## src/rtl/ssd_scan_driver_pkg.sv

```systemverilog
// ssd_pkg: shared constants for the seven-segment scan driver.
//   SEG_*     : active-low cathode patterns {dp,g,f,e,d,c,b,a} with dp off.
//   ANODE_OFF : all digit enables released (active-low).
//   anode_for : active-low one-hot digit enable for a digit index.
package ssd_pkg;

  localparam logic [7:0] SEG_0     = 8'hC0;
  localparam logic [7:0] SEG_1     = 8'hF9;
  localparam logic [7:0] SEG_2     = 8'hA4;
  localparam logic [7:0] SEG_3     = 8'hB0;
  localparam logic [7:0] SEG_4     = 8'h99;
  localparam logic [7:0] SEG_5     = 8'h92;
  localparam logic [7:0] SEG_6     = 8'h82;
  localparam logic [7:0] SEG_7     = 8'hF8;
  localparam logic [7:0] SEG_8     = 8'h80;
  localparam logic [7:0] SEG_9     = 8'h90;
  localparam logic [7:0] SEG_DASH  = 8'hBF;
  localparam logic [7:0] SEG_BLANK = 8'hFF;

  localparam logic [3:0] ANODE_OFF = 4'hF;

  // Active-low enable for the selected digit; every other digit stays dark.
  function automatic logic [3:0] anode_for(input logic [1:0] idx);
    logic [3:0] an;
    case (idx)
      2'd0:    an = 4'b1110;
      2'd1:    an = 4'b1101;
      2'd2:    an = 4'b1011;
      2'd3:    an = 4'b0111;
      default: an = ANODE_OFF;
    endcase
    return an;
  endfunction

endpackage

```

## src/rtl/ssd_scan_driver_bcd_to_seg.sv

```systemverilog
// bcd_to_seg: combinational BCD nibble to active-low segments g..a.
//   nibble in  4 : BCD digit; codes A..F are shown as a dash.
//   seg    out 7 : {g,f,e,d,c,b,a}, active-low.
module bcd_to_seg
  import ssd_pkg::*;
(
  input  logic [3:0] nibble,
  output logic [6:0] seg
);

  // Segment lookup; anything that is not a decimal digit renders as a dash.
  always_comb begin
    seg = SEG_DASH[6:0];
    case (nibble)
      4'd0:    seg = SEG_0[6:0];
      4'd1:    seg = SEG_1[6:0];
      4'd2:    seg = SEG_2[6:0];
      4'd3:    seg = SEG_3[6:0];
      4'd4:    seg = SEG_4[6:0];
      4'd5:    seg = SEG_5[6:0];
      4'd6:    seg = SEG_6[6:0];
      4'd7:    seg = SEG_7[6:0];
      4'd8:    seg = SEG_8[6:0];
      4'd9:    seg = SEG_9[6:0];
      default: seg = SEG_DASH[6:0];
    endcase
  end

endmodule

```

## src/rtl/ssd_scan_driver.sv

```systemverilog
// ssd_scan_driver: time-multiplexed driver for a 4-digit common-anode
// seven-segment display with frame-synchronous value update.
//   clk        in  1  : system clock.
//   rst        in  1  : asynchronous active-low reset.
//   value      in  16 : four BCD nibbles, value[3:0] is digit 0 (rightmost).
//   dp         in  4  : decimal point request, dp[i] belongs to digit i.
//   load       in  1  : strobe capturing value/dp.
//   cathode    out 8  : {dp,g,f,e,d,c,b,a}, active-low, registered.
//   anode      out 4  : digit enables, active-low, registered.
//   frame_done out 1  : one-cycle pulse when digit 0 of a new frame appears.
// Parameters: TICK_DIV cycles per digit slot (>= 2); LZ_BLANK enables
// leading-zero blanking on digits 3..1.
module ssd_scan_driver
  import ssd_pkg::*;
#(
  parameter int TICK_DIV = 100000,
  parameter bit LZ_BLANK = 1'b1
) (
  input  logic        clk,
  input  logic        rst,
  input  logic [15:0] value,
  input  logic [3:0]  dp,
  input  logic        load,
  output logic [7:0]  cathode,
  output logic [3:0]  anode,
  output logic        frame_done
);

  localparam int PW = (TICK_DIV > 2) ? $clog2(TICK_DIV) : 1;
  localparam logic [PW-1:0] PRESC_MAX = PW'(TICK_DIV - 1);
  localparam logic [PW-1:0] PRESC_ONE = PW'(1);

  logic [PW-1:0] presc_r;
  logic [1:0]    idx_r;
  logic [15:0]   shadow_val_r;
  logic [3:0]    shadow_dp_r;
  logic [15:0]   pend_val_r;
  logic [3:0]    pend_dp_r;
  logic          pend_flag_r;
  logic          bnd_d_r;
  logic [7:0]    cathode_r;
  logic [3:0]    anode_r;
  logic          frame_done_r;

  logic          tick_s;
  logic          boundary_s;
  logic [3:0]    nibble_s;
  logic          dp_bit_s;
  logic          zero_above_s;
  logic [6:0]    seg_s;
  logic [6:0]    seg_mux_s;

  assign tick_s     = (presc_r == PRESC_MAX);
  assign boundary_s = tick_s && (idx_r == 2'd3);

  // Digit-slot prescaler: counts 0..TICK_DIV-1 and wraps.
  always_ff @(posedge clk or negedge rst) begin
    if (!rst) begin
      presc_r <= '0;
    end else if (tick_s) begin
      presc_r <= '0;
    end else begin
      presc_r <= presc_r + PRESC_ONE;
    end
  end

  // Digit index 0->1->2->3->0, one step per slot.
  always_ff @(posedge clk or negedge rst) begin
    if (!rst) begin
      idx_r <= 2'd0;
    end else if (tick_s) begin
      idx_r <= idx_r + 2'd1;
    end else begin
      idx_r <= idx_r;
    end
  end

  // Pending buffer: last load wins; drained (flag cleared) at every frame boundary.
  always_ff @(posedge clk or negedge rst) begin
    if (!rst) begin
      pend_val_r  <= 16'h0000;
      pend_dp_r   <= 4'h0;
      pend_flag_r <= 1'b0;
    end else if (boundary_s) begin
      pend_flag_r <= 1'b0;
    end else if (load) begin
      pend_val_r  <= value;
      pend_dp_r   <= dp;
      pend_flag_r <= 1'b1;
    end else begin
      pend_flag_r <= pend_flag_r;
    end
  end

  // Shadow register only changes at the frame boundary, so a scan never tears.
  // A load coinciding with the boundary bypasses the pending buffer.
  always_ff @(posedge clk or negedge rst) begin
    if (!rst) begin
      shadow_val_r <= 16'h0000;
      shadow_dp_r  <= 4'h0;
    end else if (boundary_s && load) begin
      shadow_val_r <= value;
      shadow_dp_r  <= dp;
    end else if (boundary_s && pend_flag_r) begin
      shadow_val_r <= pend_val_r;
      shadow_dp_r  <= pend_dp_r;
    end else begin
      shadow_val_r <= shadow_val_r;
      shadow_dp_r  <= shadow_dp_r;
    end
  end

  // Select the nibble/dp for the current digit and whether every nibble from
  // this digit upward is zero (digit 0 is never a leading zero).
  always_comb begin
    nibble_s     = shadow_val_r[3:0];
    dp_bit_s     = shadow_dp_r[0];
    zero_above_s = 1'b0;
    case (idx_r)
      2'd0: begin
        nibble_s     = shadow_val_r[3:0];
        dp_bit_s     = shadow_dp_r[0];
        zero_above_s = 1'b0;
      end
      2'd1: begin
        nibble_s     = shadow_val_r[7:4];
        dp_bit_s     = shadow_dp_r[1];
        zero_above_s = (shadow_val_r[15:4] == 12'h000);
      end
      2'd2: begin
        nibble_s     = shadow_val_r[11:8];
        dp_bit_s     = shadow_dp_r[2];
        zero_above_s = (shadow_val_r[15:8] == 8'h00);
      end
      2'd3: begin
        nibble_s     = shadow_val_r[15:12];
        dp_bit_s     = shadow_dp_r[3];
        zero_above_s = (shadow_val_r[15:12] == 4'h0);
      end
      default: begin
        nibble_s     = shadow_val_r[3:0];
        dp_bit_s     = shadow_dp_r[0];
        zero_above_s = 1'b0;
      end
    endcase
  end

  bcd_to_seg u_dec (
    .nibble (nibble_s),
    .seg    (seg_s)
  );

  // Leading-zero blanking darkens g..a only; the decimal point is kept.
  always_comb begin
    seg_mux_s = seg_s;
    if (LZ_BLANK && zero_above_s) begin
      seg_mux_s = SEG_BLANK[6:0];
    end else begin
      seg_mux_s = seg_s;
    end
  end

  // Output stage: one cycle behind the index/shadow; frame_done is delayed
  // twice so it coincides with the first cycle of digit 0 in the new frame.
  always_ff @(posedge clk or negedge rst) begin
    if (!rst) begin
      anode_r      <= ANODE_OFF;
      cathode_r    <= SEG_BLANK;
      bnd_d_r      <= 1'b0;
      frame_done_r <= 1'b0;
    end else begin
      anode_r      <= anode_for(idx_r);
      cathode_r    <= {~dp_bit_s, seg_mux_s};
      bnd_d_r      <= boundary_s;
      frame_done_r <= bnd_d_r;
    end
  end

  assign anode      = anode_r;
  assign cathode    = cathode_r;
  assign frame_done = frame_done_r;

endmodule

```

## config.mk

```make
export PLATFORM = ihp-sg13g2
export DESIGN_NAME = ssd_scan_driver
export DESIGN_NICKNAME = d
export VERILOG_FILES = /design/src/rtl/ssd_scan_driver_pkg.sv /design/src/rtl/ssd_scan_driver_bcd_to_seg.sv /design/src/rtl/ssd_scan_driver.sv
export SDC_FILE = /design/constraint.sdc
export NUM_CORES = 1
export LEC_CHECK = 0
export BUFFER_PORTS_ARGS = -buffer_cell sg13g2_buf_2
export CORE_ASPECT_RATIO = 1.1
export CORE_MARGIN = 20
export CORE_UTILIZATION = 45
export DETAILED_ROUTE_END_ITERATION = 6
export GPL_TIMING_DRIVEN = 0
export PLACE_DENSITY = 0.69
export RECOVER_POWER = 25
export SLEW_MARGIN = 5
export SYNTH_ARGS = -nofsm -noshare
export SYNTH_HDL_FRONTEND = slang
export SYNTH_HIERARCHICAL = 1
export SYNTH_SLANG_ARGS = --single-unit
```

## constraint.sdc

```tcl
create_clock -name clk -period 1.21 [get_ports clk]
set_input_delay 0.1815 -clock clk [delete_from_list [all_inputs] [get_ports clk]]
set_output_delay 0.1815 -clock clk [all_outputs]
set_load 0.005 [all_outputs]
```

# After elaboration in Yosys (flattened, before gate mapping)
# Memory sizes are Yosys's and may differ from the RTL's.
# Index checks and enable logic that the tools add are counted.
[totals]
n_memories = 1
out_inout_bits = 13
reg_bits = 74
romBits = 112
elab_cells = 42
[memory_table]
columns = ["name", "depth", "width", "read_ports", "rd_clocked_by_memory_dff", "wr", "line", "text"]
rows = [
  ["(name not given)", 16, 7, 1, 0, 0, "ssd_scan_driver_bcd_to_seg.sv:14", "case (nibble)"],
]
[classes]
addsub = 2
reduce_logical = 10
eq_ne = 4
n_mux = 12
n_bitwise = 2
[ops]
columns = ["op", "n"]
rows = [
  ["two-way mux 16 bit", 2],
  ["case mux 4 bit (4 select lines)", 2],
  ["adder 17 x 1 -> 17 bit (second input constant)", 1],
  ["== test 17 bit (second input constant)", 1],
  ["two-way mux 17 bit", 1],
  ["logical NOT 12 bit", 1],
  ["logical NOT 8 bit", 1],
  ["two-way mux 4 bit", 2],
  ["case mux 1 bit (4 select lines)", 2],
  ["two-way mux 7 bit", 1],
  ["== test 2 bit (second input constant)", 2],
  ["logical NOT 4 bit", 1],
  ["nonzero test 2 bit", 2],
  ["logical AND 1 bit", 3],
  ["adder 2 x 1 -> 2 bit (second input constant)", 1],
  ["== test 2 x 1 -> 1 bit (second input constant)", 1],
  ["logical NOT 2 bit", 1],
  ["two-way mux 1 bit", 2],
  ["NOT 1 bit", 2],
  ["AND reduction 2 bit", 1],
]

# Depth between registers and ports, before layout
# Gate-level depths: netlist of run 1.
[logic_depth]
ltp_word = 5
mapped_depth = 6

# By module
# The synthesis of run 1 kept the hierarchy.
[by_module_without_submodules]
columns = ["module", "area_each_um2", "cells_per_inst", "instances"]
rows = [
  ["ssd_scan_driver", 6025.1, 306, 1],
  ["bcd_to_seg", 201.3, 24, 1],
]

# Worst setup path before layout of run 1
# Ideal clock, no wire load.
[synth_path]
path_kind = "register to register"
start = "register presc_r[1]"
end = "register presc_r[13]"
t_required_ps = 1087
path_slack_ps = -18
setup_ps = 123
stages_incl_launch_ff = 7
t_arrival_ps = 1105
path_cell_list = "dfrbpq_1 -> and4_1 -> and4_1 -> buf_2 -> nand4_1 -> nor3_1 -> xor2_1"
[synth_between]
elab_chain_len = 2
word_cells_on_any_way = 3
cone_classes = "add/sub: 1; eq/ne: 1; mux: 1"
[synth_rtl]
columns = ["element", "line", "text"]
rows = [
  ["start: declaration", "ssd_scan_driver.sv:33", "logic [PW-1:0] presc_r;"],
  ["start signal: assignment", "ssd_scan_driver.sv:63", "presc_r <= presc_r + PRESC_ONE;"],
  ["adder 17 x 1 -> 17 bit / == test 17 bit (equally long branches)", "ssd_scan_driver.sv:63, ssd_scan_driver.sv:53", ""],
  ["two-way mux 17 bit (*)", "ssd_scan_driver.sv:60", "end else if (tick_s) begin"],
]
# Mark *: on every way between the ends. The rest lies on a longest branch, timed or not.
# A chain may end at the register's enable or synchronous reset.

# Worst setup path in the final report of run 1
[layout_path]
start = "register presc_r[7]"
end = "register shadow_val_r[7]"
[layout_between]
elab_chain_len = 4
word_cells_on_any_way = 6
cone_classes = "eq/ne: 1; mux: 1; reduce/logical: 4"
[layout_rtl]
columns = ["element", "line", "text"]
rows = [
  ["== test 17 bit (*)", "ssd_scan_driver.sv:53", "assign tick_s = (presc_r == PRESC_MAX);"],
  ["logical AND 1 bit (*)", "ssd_scan_driver.sv:54", "assign boundary_s = tick_s && (idx_r == 2'd3);"],
  ["logical AND 1 bit (on tied branches)", "ssd_scan_driver.sv:101, ssd_scan_driver.sv:104", ""],
  ["two-way mux 16 bit / nonzero test 2 bit (equally long branches)", "-", ""],
  ["end signal: assignment", "ssd_scan_driver.sv:102", "shadow_val_r <= value;"],
  ["end signal: assignment", "ssd_scan_driver.sv:105", "shadow_val_r <= pend_val_r;"],
  ["end signal: assignment", "ssd_scan_driver.sv:108", "shadow_val_r <= shadow_val_r;"],
  ["end: declaration", "ssd_scan_driver.sv:35", "logic [15:0] shadow_val_r;"],
]
# Marks and branches as above.

==> results of run 1 <==
-- cells in the final DEF (no fill, tap or decap), types with 4 or more instances in the layout --
cell type / n
nand3_1: 17
buf_8: 27
mux4_1: 5
xnor2_1: 6
nand2b_1: 21
dfrbpq_2: 8
a22oi_1: 18
buf_2: 38
mux2_1: 20
dfrbpq_1: 66
nor2_2: 4
nand4_1: 9
inv_1: 41
nor2_1: 20
buf_1: 51
buf_16: 5
nor2b_1: 19
nand2_1: 15
xor2_1: 10
buf_4: 6
o21ai_1: 23
-- registers in the layout (all words and copies together) (netlist names) --
signal,cells
pend_flag_r,1
idx_r,2
frame_done,1
pend_dp_r,4
cathode,8
presc_r,17
shadow_val_r,16
shadow_dp_r,4
anode,4
pend_val_r,16
bnd_d_r,1
-- routing by layer --
metal	vias to the layer above	global-route usage	part of all wire
Metal3	53	0.0908	0.42
Metal5	-	0	0.0023
Metal2	1155	0.157	0.54
Metal4	2	0	0.035
Metal1	1413	-	-
-- final timing paths --
path                            startpoint  slack (ns)              end  cells after the start
worst max-delay path            presc_r[7]       -0.11  shadow_val_r[7]                      9
worst min-delay path                 dp[0]        0.05     pend_dp_r[0]                      2
worst max register to register  presc_r[7]       -0.11  shadow_val_r[7]                      9
worst min register to register     bnd_d_r        0.19       frame_done                      0
max in group asynchronous              rst        0.53       frame_done                      4
min in group asynchronous              rst        0.34    pend_val_r[9]                      3
-- kinds of logic after synthesis --
kind of cell / after synthesis / share of synthesized area
AND/OR/NAND/NOR: 121 / 0.173
flip-flops: 74 / 0.582
buffers and inverters: 50 / 0.0492
AO/OA/AOI/OAI: 44 / 0.0692
multiplexers: 25 / 0.0889
XOR/XNOR: 16 / 0.0373
-- power groups by stage --
| stage | clock (mW) | sequential (mW) | combinational [mW] |
|---|---|---|---|
| 2_1_floorplan | 0 | 3.28 | 0.110 |
| 3_3_place_gp | 0 | 3.29 | 0.178 |
| 3_5_place_dp | 0 | 3.28 | 0.200 |
| 4_1_cts | 1.68 | 3.26 | 0.218 |
| 5_1_grt | 1.78 | 3.26 | 0.244 |
| 6_report | 1.65 | 3.26 | 0.227 |
-- area by class of cell --
| class | instances | area (sq um) | area share |
|---|---|---|---|
| Clock buffer | 17 | 392 | 0.0499 |
| Multi-Input combinational cell | 206 | 2330 | 0.297 |
| Inverter | 35 | 191 | 0.0242 |
| Timing Repair Buffer | 95 | 1060 | 0.135 |
| Clock inverter | 6 | 32.7 | 0.00416 |
| Buffer | 15 | 214 | 0.0272 |
| Sequential cell | 74 | 3640 | 0.463 |
-- what timing repair did --
item                                    in CTS  in global routing
pin swaps                                    6                  4
hold buffers                                 0                  0
endpoints found under the setup margin      59                 55
resized for setup                           37                 18
hold endpoints to repair                     0                  0
setup buffers                               22                 12
-- worst reg2reg max path, stage by stage, from the launching register on --
cell	delay, ns
dfrbpq_2	0.19
nor2b_2	0.10
nand4_1	0.13
buf_4	0.11
nor3_2	0.13
buf_2	0.13
nor2b_2	0.16
buf_8	0.11
buf_16	0.07
o21ai_1	0.06
-- stage by stage --
| stage | cell area, sq um | power, mW | setup slack (ns) | instances |
|---|---|---|---|---|
| after floorplan | 6230 | 3.39 | 0.00701 | 330 |
| after global placement | 6540 | 3.46 | -0.232 | 364 |
| after detailed placement | 6730 | 3.48 | -0.416 | 391 |
| after CTS | 7610 | 5.16 | -0.0472 | 436 |
| after global routing | 7860 | 5.28 | -0.204 | 448 |
| final | 7860 | 5.13 | -0.109 | 448 |
==> impl_metrics.tcl, run 1 <==
set metrics [dict create \
    status "finished, violations left" \
    violations "max-fanout violations, negative setup slack" \
    ioPinCount 36 \
    taps 0 \
    dpl.hpwl_um 7450 \
    final-max-slew-violation-count 0 \
    synth_fp_nets 353 \
    yosys.area.top_type "dfrbpq_1" \
    setup_ws_ns -0.109 \
    total_leakage_power_nw 385 \
    hold_class "input port to register" \
    dr_total_vias 2623 \
    antenna_found_initial 0 \
    setup_viol 40 \
    p_int_mw 4.38 \
    via_per_inst 5.85 \
    syn-cell-area_sq_um 6230 \
    crit_fanout 8 \
    n_fill_cell 674 \
    first_pass_iters 4 \
    ys_ff_latch 74 \
    critical-path-top-delay-family "simple AND/OR/NAND/NOR gates" \
    numCtsBuffers 17 \
    final.setup_skew_ns 0.00528 \
    metal2_length_um 5770 \
    seq_area_frac_synth 0.582 \
    synth.most_common_cell "dfrbpq_1" \
    drc 0 \
    die_width_um 152 \
    netlist.area_leader.share 0.582 \
    p_sw_frac 0.146 \
    clock_power_share 0.321 \
    insertion_delay_ns 0.33 \
    drt_iter0_drc 110 \
    relSlewSlack 0.875 \
    ys_top_cells_by_count "dfrbpq_1 (74), inv_1 (35), nor2_1 (23), o21ai_1 (23), nand2b_1 (22)" \
    synth_area_leaders "dfrbpq_1 (58%), mux2_1 (5.8%), o21ai_1 (3.4%)" \
    fmax_mhz 758 \
    grtUsageTotal 0.0598 \
    yosysWarningCount 4 \
    slowest_stage "dfrbpq_2" \
    routed_wl_um 10600 \
    num_rows 31 \
    metal4_length_um 370 \
    crit_type "register to register" \
    grt_pass1_vias 2701 \
    start_kind "register" \
    area_growth_pct 26.2 \
    crit_chain "nor2b_2 > nand4_1 > buf_4 > nor3_2 > buf_2 > nor2b_2 > buf_8 > buf_16 > o21ai_1" \
    worst_setup_path_end_kind "register" \
    final_hold_viol_count 0 \
    grt_pass1_wl_um 16700 \
    cp.required_ns 1.42 \
    drv_fanout 1 \
    tns_ns -2.14 \
    clockBufferDepth 2 \
    synth_top_flop_cell "dfrbpq_1" \
    tightest_slew_ns 0.313 \
    syn_area_per_cell_sq_um 18.9 \
    netlist_instances 330 \
    ys_types 26 \
    final_net_count 467 \
    path_buf_inv 4 \
    port_buffers 34 \
    utilization 0.600 \
    die_area_sq_um 24900 \
    p_seq_frac 0.635 \
    wire_per_inst_um 23.7 \
    peakVddDrop_mv 7.96 \
    gp_congestion 0.510 \
    maxCapViolations 0 \
    cts_tree "built" \
    drive_gt1_frac 0.212 \
    core_area_sq_um 13100 \
    fin_crit_ns 1.32 \
    timing.final.crit_share 1.09 \
    metal3_length_um 4460 \
    critPathMaxStageDelay_ns 0.19 \
    hold_slack_ns 0.0541 \
    clkSinkCount 74 \
    drtAntennaViolNets 0 \
    clkTransAtPathRegs_ns 0.03 \
    dieHeight_um 163 \
    powerDensity_nw_per_um2 653 \
    p_sw_uw 750 \
    root_buffer "buf_4" \
    cts_max_level 4 \
    floorplan.initialDensity 0.475 \
    pwr-share-comb 0.044 \
    crit_path_frequent_cell "nor2b_2" \
    arrival_ns 1.53 \
    rsz0062_at_grt "true" \
    antenna_cells 0 \
    grt-ovfl-total 0 \
    grt_max_degree 17 \
]
Power figures use the tool's default switching activity.
==> run 2, diff against run 1 <==
--- a/config.mk
+++ b/config.mk
@@ -5,10 +5,12 @@
 export SDC_FILE = /design/constraint.sdc
 export NUM_CORES = 1
 export LEC_CHECK = 0
+export ABC_CLOCK_PERIOD_IN_PS = 1210
 export BUFFER_PORTS_ARGS = -buffer_cell sg13g2_buf_2
 export CORE_ASPECT_RATIO = 1.1
 export CORE_MARGIN = 20
 export CORE_UTILIZATION = 45
+export CTS_BUF_LIST = sg13g2_buf_8
 export DETAILED_ROUTE_END_ITERATION = 6
 export GPL_TIMING_DRIVEN = 0
 export PLACE_DENSITY = 0.69
==> run 2 against run 1 <==
Clock skew shrank 0.0011 ns. Utilization about the same. Clock power about the same. Hold slack gained 0.10 ns. Maximum frequency increased by 0.17%. Wire length increased by 2.5%. Sequential power about the same. Via count grew 1.9%. Combinational power is essentially flat. Critical path type unchanged. The flow still finishes with violations (max-fanout violations, negative setup slack). Power is 0.70% higher. Highest routed layer unchanged.
==> impl_metrics.tcl, run 2 (synthesis results as in run 1) <==
set metrics [dict create \
    cts_tree "built" \
    wire_per_inst_um 24.3 \
    drc 0 \
    clkSinkCount 74 \
    fmax_mhz 759 \
    drtAntennaViolNets 0 \
    root_buffer "buf_8" \
    final-max-slew-violation-count 0 \
    top_register "presc_r" \
    crit_type "register to register" \
    drive_gt1_frac 0.218 \
    core_area_sq_um 13100 \
    slowest_stage "dfrbpq_2" \
    fin_crit_ns 1.32 \
    powerDensity_nw_per_um2 657 \
    rsz0062_at_grt "true" \
    clockBufferDepth 2 \
    antenna_cells 0 \
    grt_pass1_wl_um 16800 \
    num_rows 31 \
    drv_fanout 1 \
    final.setup_skew_ns 0.00417 \
    worst_setup_path_end_kind "register" \
    drt_iter0_drc 110 \
    metal2_length_um 6070 \
    die_width_um 152 \
    clkTransAtPathRegs_ns 0.03 \
    grt_pass1_vias 2714 \
    hold_start "dp[0]" \
    metal3_length_um 4550 \
    gp_congestion 0.510 \
    final_hold_viol_count 0 \
    place_inst 391 \
    path_buf_inv 4 \
    largest_reg_flops 17 \
    total_leakage_power_nw 386 \
    min_path_cells 2 \
    hold_class "input port to register" \
    dieHeight_um 163 \
    dr_total_vias 2674 \
    ioPinCount 36 \
    routed_wl_um 10900 \
    reg2reg_slack_ns -0.11 \
    taps 0 \
    cts_hold_buf 0 \
    grt_max_degree 17 \
    setup_viol 39 \
    antenna_found_initial 0 \
    numCtsBuffers 17 \
    r2r_cells 9 \
    peakVddDrop_mv 9.06 \
    cts_max_level 4 \
    maxCapViolations 0 \
    cp.required_ns 1.31 \
    timing.final.crit_share 1.09 \
    violations "max-fanout violations, negative setup slack" \
    final_cell_mix "dfrbpq_1 (65), buf_1 (49), inv_1 (41)" \
    r2r-start "presc_r[7]" \
    crit_fanout 8 \
    tightest_slew_ns 0.306 \
    start_kind "register" \
    port_buffers 34 \
    utilization 0.600 \
    grtUsageTotal 0.0603 \
    first_pass_iters 4 \
    n_fill_cell 673 \
    status "finished, violations left" \
    final_net_count 468 \
    final_common_cell "dfrbpq_1" \
    die_area_sq_um 24900 \
    floorplan.initialDensity 0.475 \
    setup_ws_ns -0.107 \
    grt-ovfl-total 0 \
    arrival_ns 1.42 \
    via_per_inst 5.96 \
    r2r_end "shadow_val_r[12]" \
    fin_cells 449 \
    area_growth_pct 26.3 \
    relSlewSlack 0.878 \
    worstHoldEndpoint "pend_dp_r[0]" \
    critical-path-top-delay-family "simple AND/OR/NAND/NOR gates" \
    largestRegisters "presc_r (17), pend_val_r (16), shadow_val_r (16)" \
    insertion_delay_ns 0.23 \
    dpl.hpwl_um 7450 \
    metal4_length_um 281 \
    crit_chain "nor2b_2 > nand4_1 > buf_4 > nor3_2 > buf_2 > nor2b_2 > buf_8 > buf_8 > o21ai_1" \
    critPathMaxStageDelay_ns 0.19 \
]
==> run 2: area by class of cell <==
cell class              instances  area, sq um  area share
flip-flops and latches         74         3640       0.463
multi-input cells             206         2330       0.296
repair buffers                 99         1130       0.144
clock buffers                  17          401      0.0510
inverters                      35          191      0.0242
plain buffers                  12          136      0.0173
clock inverters                 6         32.7     0.00415
==> run 2: repair_timing <==
item,CTS,global route
hold endpoints to repair,0,0
gates cloned,0,0
gates resized for setup,36,27
pin swaps,4,5
setup buffers,20,18
endpoints found under the setup margin,59,53
==> run 2: worst register-to-register path, delay by kind of cell (launching register included) <==
family,cells,stage delay (ns)
simple gates,4,0.52
buf+inv,4,0.42
flops,1,0.19
compound gates,1,0.05
==> run 2: layer usage <==
metal | track usage | share of wire
Metal4 | 0 | 0.026
Metal2 | 0.158 | 0.56
Metal3 | 0.0922 | 0.42
Metal5 | 0 | 0.00018
==> run 2: power breakdown <==
part,switching [mW],internal [mW]
sequential,0.0197,3.24
clock,0.644,1.04
combinational,0.0939,0.133
==> run 2: worst max path at each step <==
stage / startpoint / end / slack (ns) / depth (start not counted)
after floorplan: presc_r[1] / presc_r[13] / 0.007 / 6
after global placement: presc_r[7] / pend_dp_r[1] / -0.23 / 6
after detailed placement: presc_r[7] / pend_val_r[0] / -0.42 / 7
after CTS: presc_r[3] / pend_val_r[0] / -0.05 / 8
after global routing: presc_r[11] / shadow_val_r[1] / -0.20 / 9
final: presc_r[7] / shadow_val_r[12] / -0.11 / 9
==> run 2: through the flow <==
stage / area, sq um / setup slack [ns] / power [mW] / setup TNS, ns / hold slack (ns)
global placement: 6540 / -0.232 / 3.46 / -14.67 / 0.186
finish: 7860 / -0.107 / 5.17 / -2.73 / 0.158
floorplan: 6230 / 0.00701 / 3.39 / 0 / 0.184
global route: 7860 / -0.202 / 5.31 / -6.50 / 0.138
detailed placement: 6730 / -0.416 / 3.48 / -13.83 / 0.184
CTS: 7540 / -0.0547 / 5.18 / -0.943 / 0.148
==> run 3, diff against run 2 <==
--- a/config.mk
+++ b/config.mk
@@ -12,9 +12,9 @@
 export CORE_UTILIZATION = 45
 export CTS_BUF_LIST = sg13g2_buf_8
 export DETAILED_ROUTE_END_ITERATION = 6
-export GPL_TIMING_DRIVEN = 0
 export PLACE_DENSITY = 0.69
 export RECOVER_POWER = 25
+export SETUP_SLACK_MARGIN = 0.05
 export SLEW_MARGIN = 5
 export SYNTH_ARGS = -nofsm -noshare
 export SYNTH_HDL_FRONTEND = slang
==> run 3 against run 2 <==
Non-clock buffer count is 1 lower. Utilization is 2.0 points lower. The flow still finishes with violations (max-fanout violations, negative setup slack). Largest power group unchanged. Largest cell class unchanged. Wire length is 8.3% lower. Setup slack better by 0.10 ns. Clock skew hardly changed. Combinational power is 8.8% lower. Final area is 3.3% lower. Clock-buffer cell count stayed put. Maximum frequency is 8.4% higher. Power is 0.59% lower. Via count is 2.0% lower. Sequential power hardly changed.
==> impl_metrics.tcl, run 3 (synthesis results as in run 1) <==
set metrics [dict create \
    port_buffers 35 \
    drc 0 \
    dp_slack_ns -0.0771 \
    grt_pass1_wl_um 16400 \
    status "finished, violations left" \
    cts_tree "built" \
    r2r_end "shadow_dp_r[2]" \
    drt_iter0_drc 98 \
    drtAntennaViolNets 0 \
    ioPinCount 36 \
    crit_fanout 5 \
    r2r_cells 8 \
    taps 0 \
    fin_cells 448 \
    peakVddDrop_mv 8.48 \
    startpoint "presc_r[7]" \
    final-max-slew-violation-count 0 \
    setup_viol 2 \
    tns_ns -0.00639 \
    total_power_mw 5.14 \
    dieHeight_um 163 \
    violations "max-fanout violations, negative setup slack" \
    cts_max_level 4 \
    grt_max_degree 17 \
    rsz0062_at_grt "true" \
    cts_hold_buf 0 \
    root_buffer "buf_8" \
    numCtsBuffers 17 \
    hold_slack_ns 0.158 \
    largestRegisters "presc_r (17), pend_val_r (16), shadow_val_r (16)" \
    final_hold_viol_count 0 \
    floorplan.initialDensity 0.475 \
    start_kind "register" \
    gp_congestion 0.514 \
    critical-path-top-delay-family "simple AND/OR/NAND/NOR gates" \
    via_per_inst 5.85 \
    arrival_ns 1.31 \
    antenna_cells 0 \
    grtUsageTotal 0.0580 \
    path_buf_inv 3 \
    fmax_mhz 823 \
    place_area_sq_um 6940 \
    first_pass_iters 4 \
    place_inst 413 \
    timing.final.crit_share 1.00 \
    tightest_slew_ns 0.258 \
    core_area_sq_um 13100 \
    setup_ws_ns -0.00534 \
    crit_type "register to register" \
    clockBufferDepth 2 \
    drv_fanout 1 \
    fin_area_sq_um 7600 \
    dr_total_vias 2621 \
    insertion_delay_ns 0.22 \
    antenna_found_initial 0 \
    dpl.hpwl_um 7440 \
    top_register "presc_r" \
    grt-ovfl-total 0 \
    crit_end "shadow_dp_r[2]" \
    drive_gt1_frac 0.192 \
    routed_wl_um 10000 \
    die_area_sq_um 24900 \
    clkSinkCount 74 \
    utilization 0.580 \
    slowest_stage "nand4_1" \
    metal2_length_um 5370 \
    maxCapViolations 0 \
    largest_reg_flops 17 \
    reg2reg_slack_ns -0.005 \
    cp.required_ns 1.30 \
    metal4_length_um 278 \
    hold_class "input port to register" \
    final.setup_skew_ns 0.00385 \
    grt_pass1_vias 2711 \
    die_width_um 152 \
    worst_setup_path_end_kind "register" \
    crit_chain "nor2b_1 > nand4_1 > nor3_2 > buf_2 > buf_1 > buf_2 > nand2b_1 > nand4_1" \
    final_common_cell "dfrbpq_1" \
    powerDensity_nw_per_um2 676 \
    metal3_length_um 4340 \
    num_rows 31 \
    critPathMaxStageDelay_ns 0.19 \
    final_cell_mix "dfrbpq_1 (73), buf_1 (52), buf_2 (48)" \
    fin_crit_ns 1.22 \
    total_leakage_power_nw 397 \
    area_growth_pct 22.1 \
    clkTransAtPathRegs_ns 0.03 \
    wire_per_inst_um 22.3 \
    r2r-start "presc_r[7]" \
    relSlewSlack 0.897 \
    cp.depth 8 \
    final_net_count 467 \
]
[run 3: changes by cell type in the layout (fill, tap and decap cells not counted), sizes merged]
cell	previous run	this run
buf	128	127
[run 3: cell type report]
type                    count  area [sq um]
fillers                   664          5500
multi-input cells         206          2330
inverters                  35           191
clock inverters             6          32.7
clock buffers              17           401
repair buffers            110          1020
flip-flops and latches     74          3630
[run 3: worst min-delay path by stage]
stage / startpoint / to / slack [ns] / cells after the start
6_report: dp[3] / pend_dp_r[3] / 0.16 / 2
5_1_grt: value[3] / pend_val_r[3] / 0.15 / 2
4_1_cts: dp[3] / pend_dp_r[3] / 0.15 / 2
3_5_place_dp: bnd_d_r / frame_done / 0.19 / 0
3_3_place_gp: bnd_d_r / frame_done / 0.19 / 0
2_1_floorplan: bnd_d_r / frame_done / 0.18 / 0
[run 3: per-layer routing]
layer | up-vias | global-route usage | part of all wire
Metal1 | 1415 | - | -
Metal2 | 1151 | 0.147 | 0.54
Metal3 | 53 | 0.0917 | 0.43
Metal4 | 2 | 0.00113 | 0.028
Metal5 | - | 0 | 0.00090
[run 3: what timing repair did]
item	4_1_cts	5_1_grt
setup buffers	10	5
hold endpoints to repair	0	0
gates cloned	0	0
resized for setup	17	15
pin swaps	7	8
setup endpoints to repair	49	58
[run 3: where the power goes]
group / internal [mW] / switching, mW / total, mW
combinational: 0.120 / 0.0867 / 0.207
sequential: 3.24 / 0.0194 / 3.26
clock: 1.03 / 0.636 / 1.67
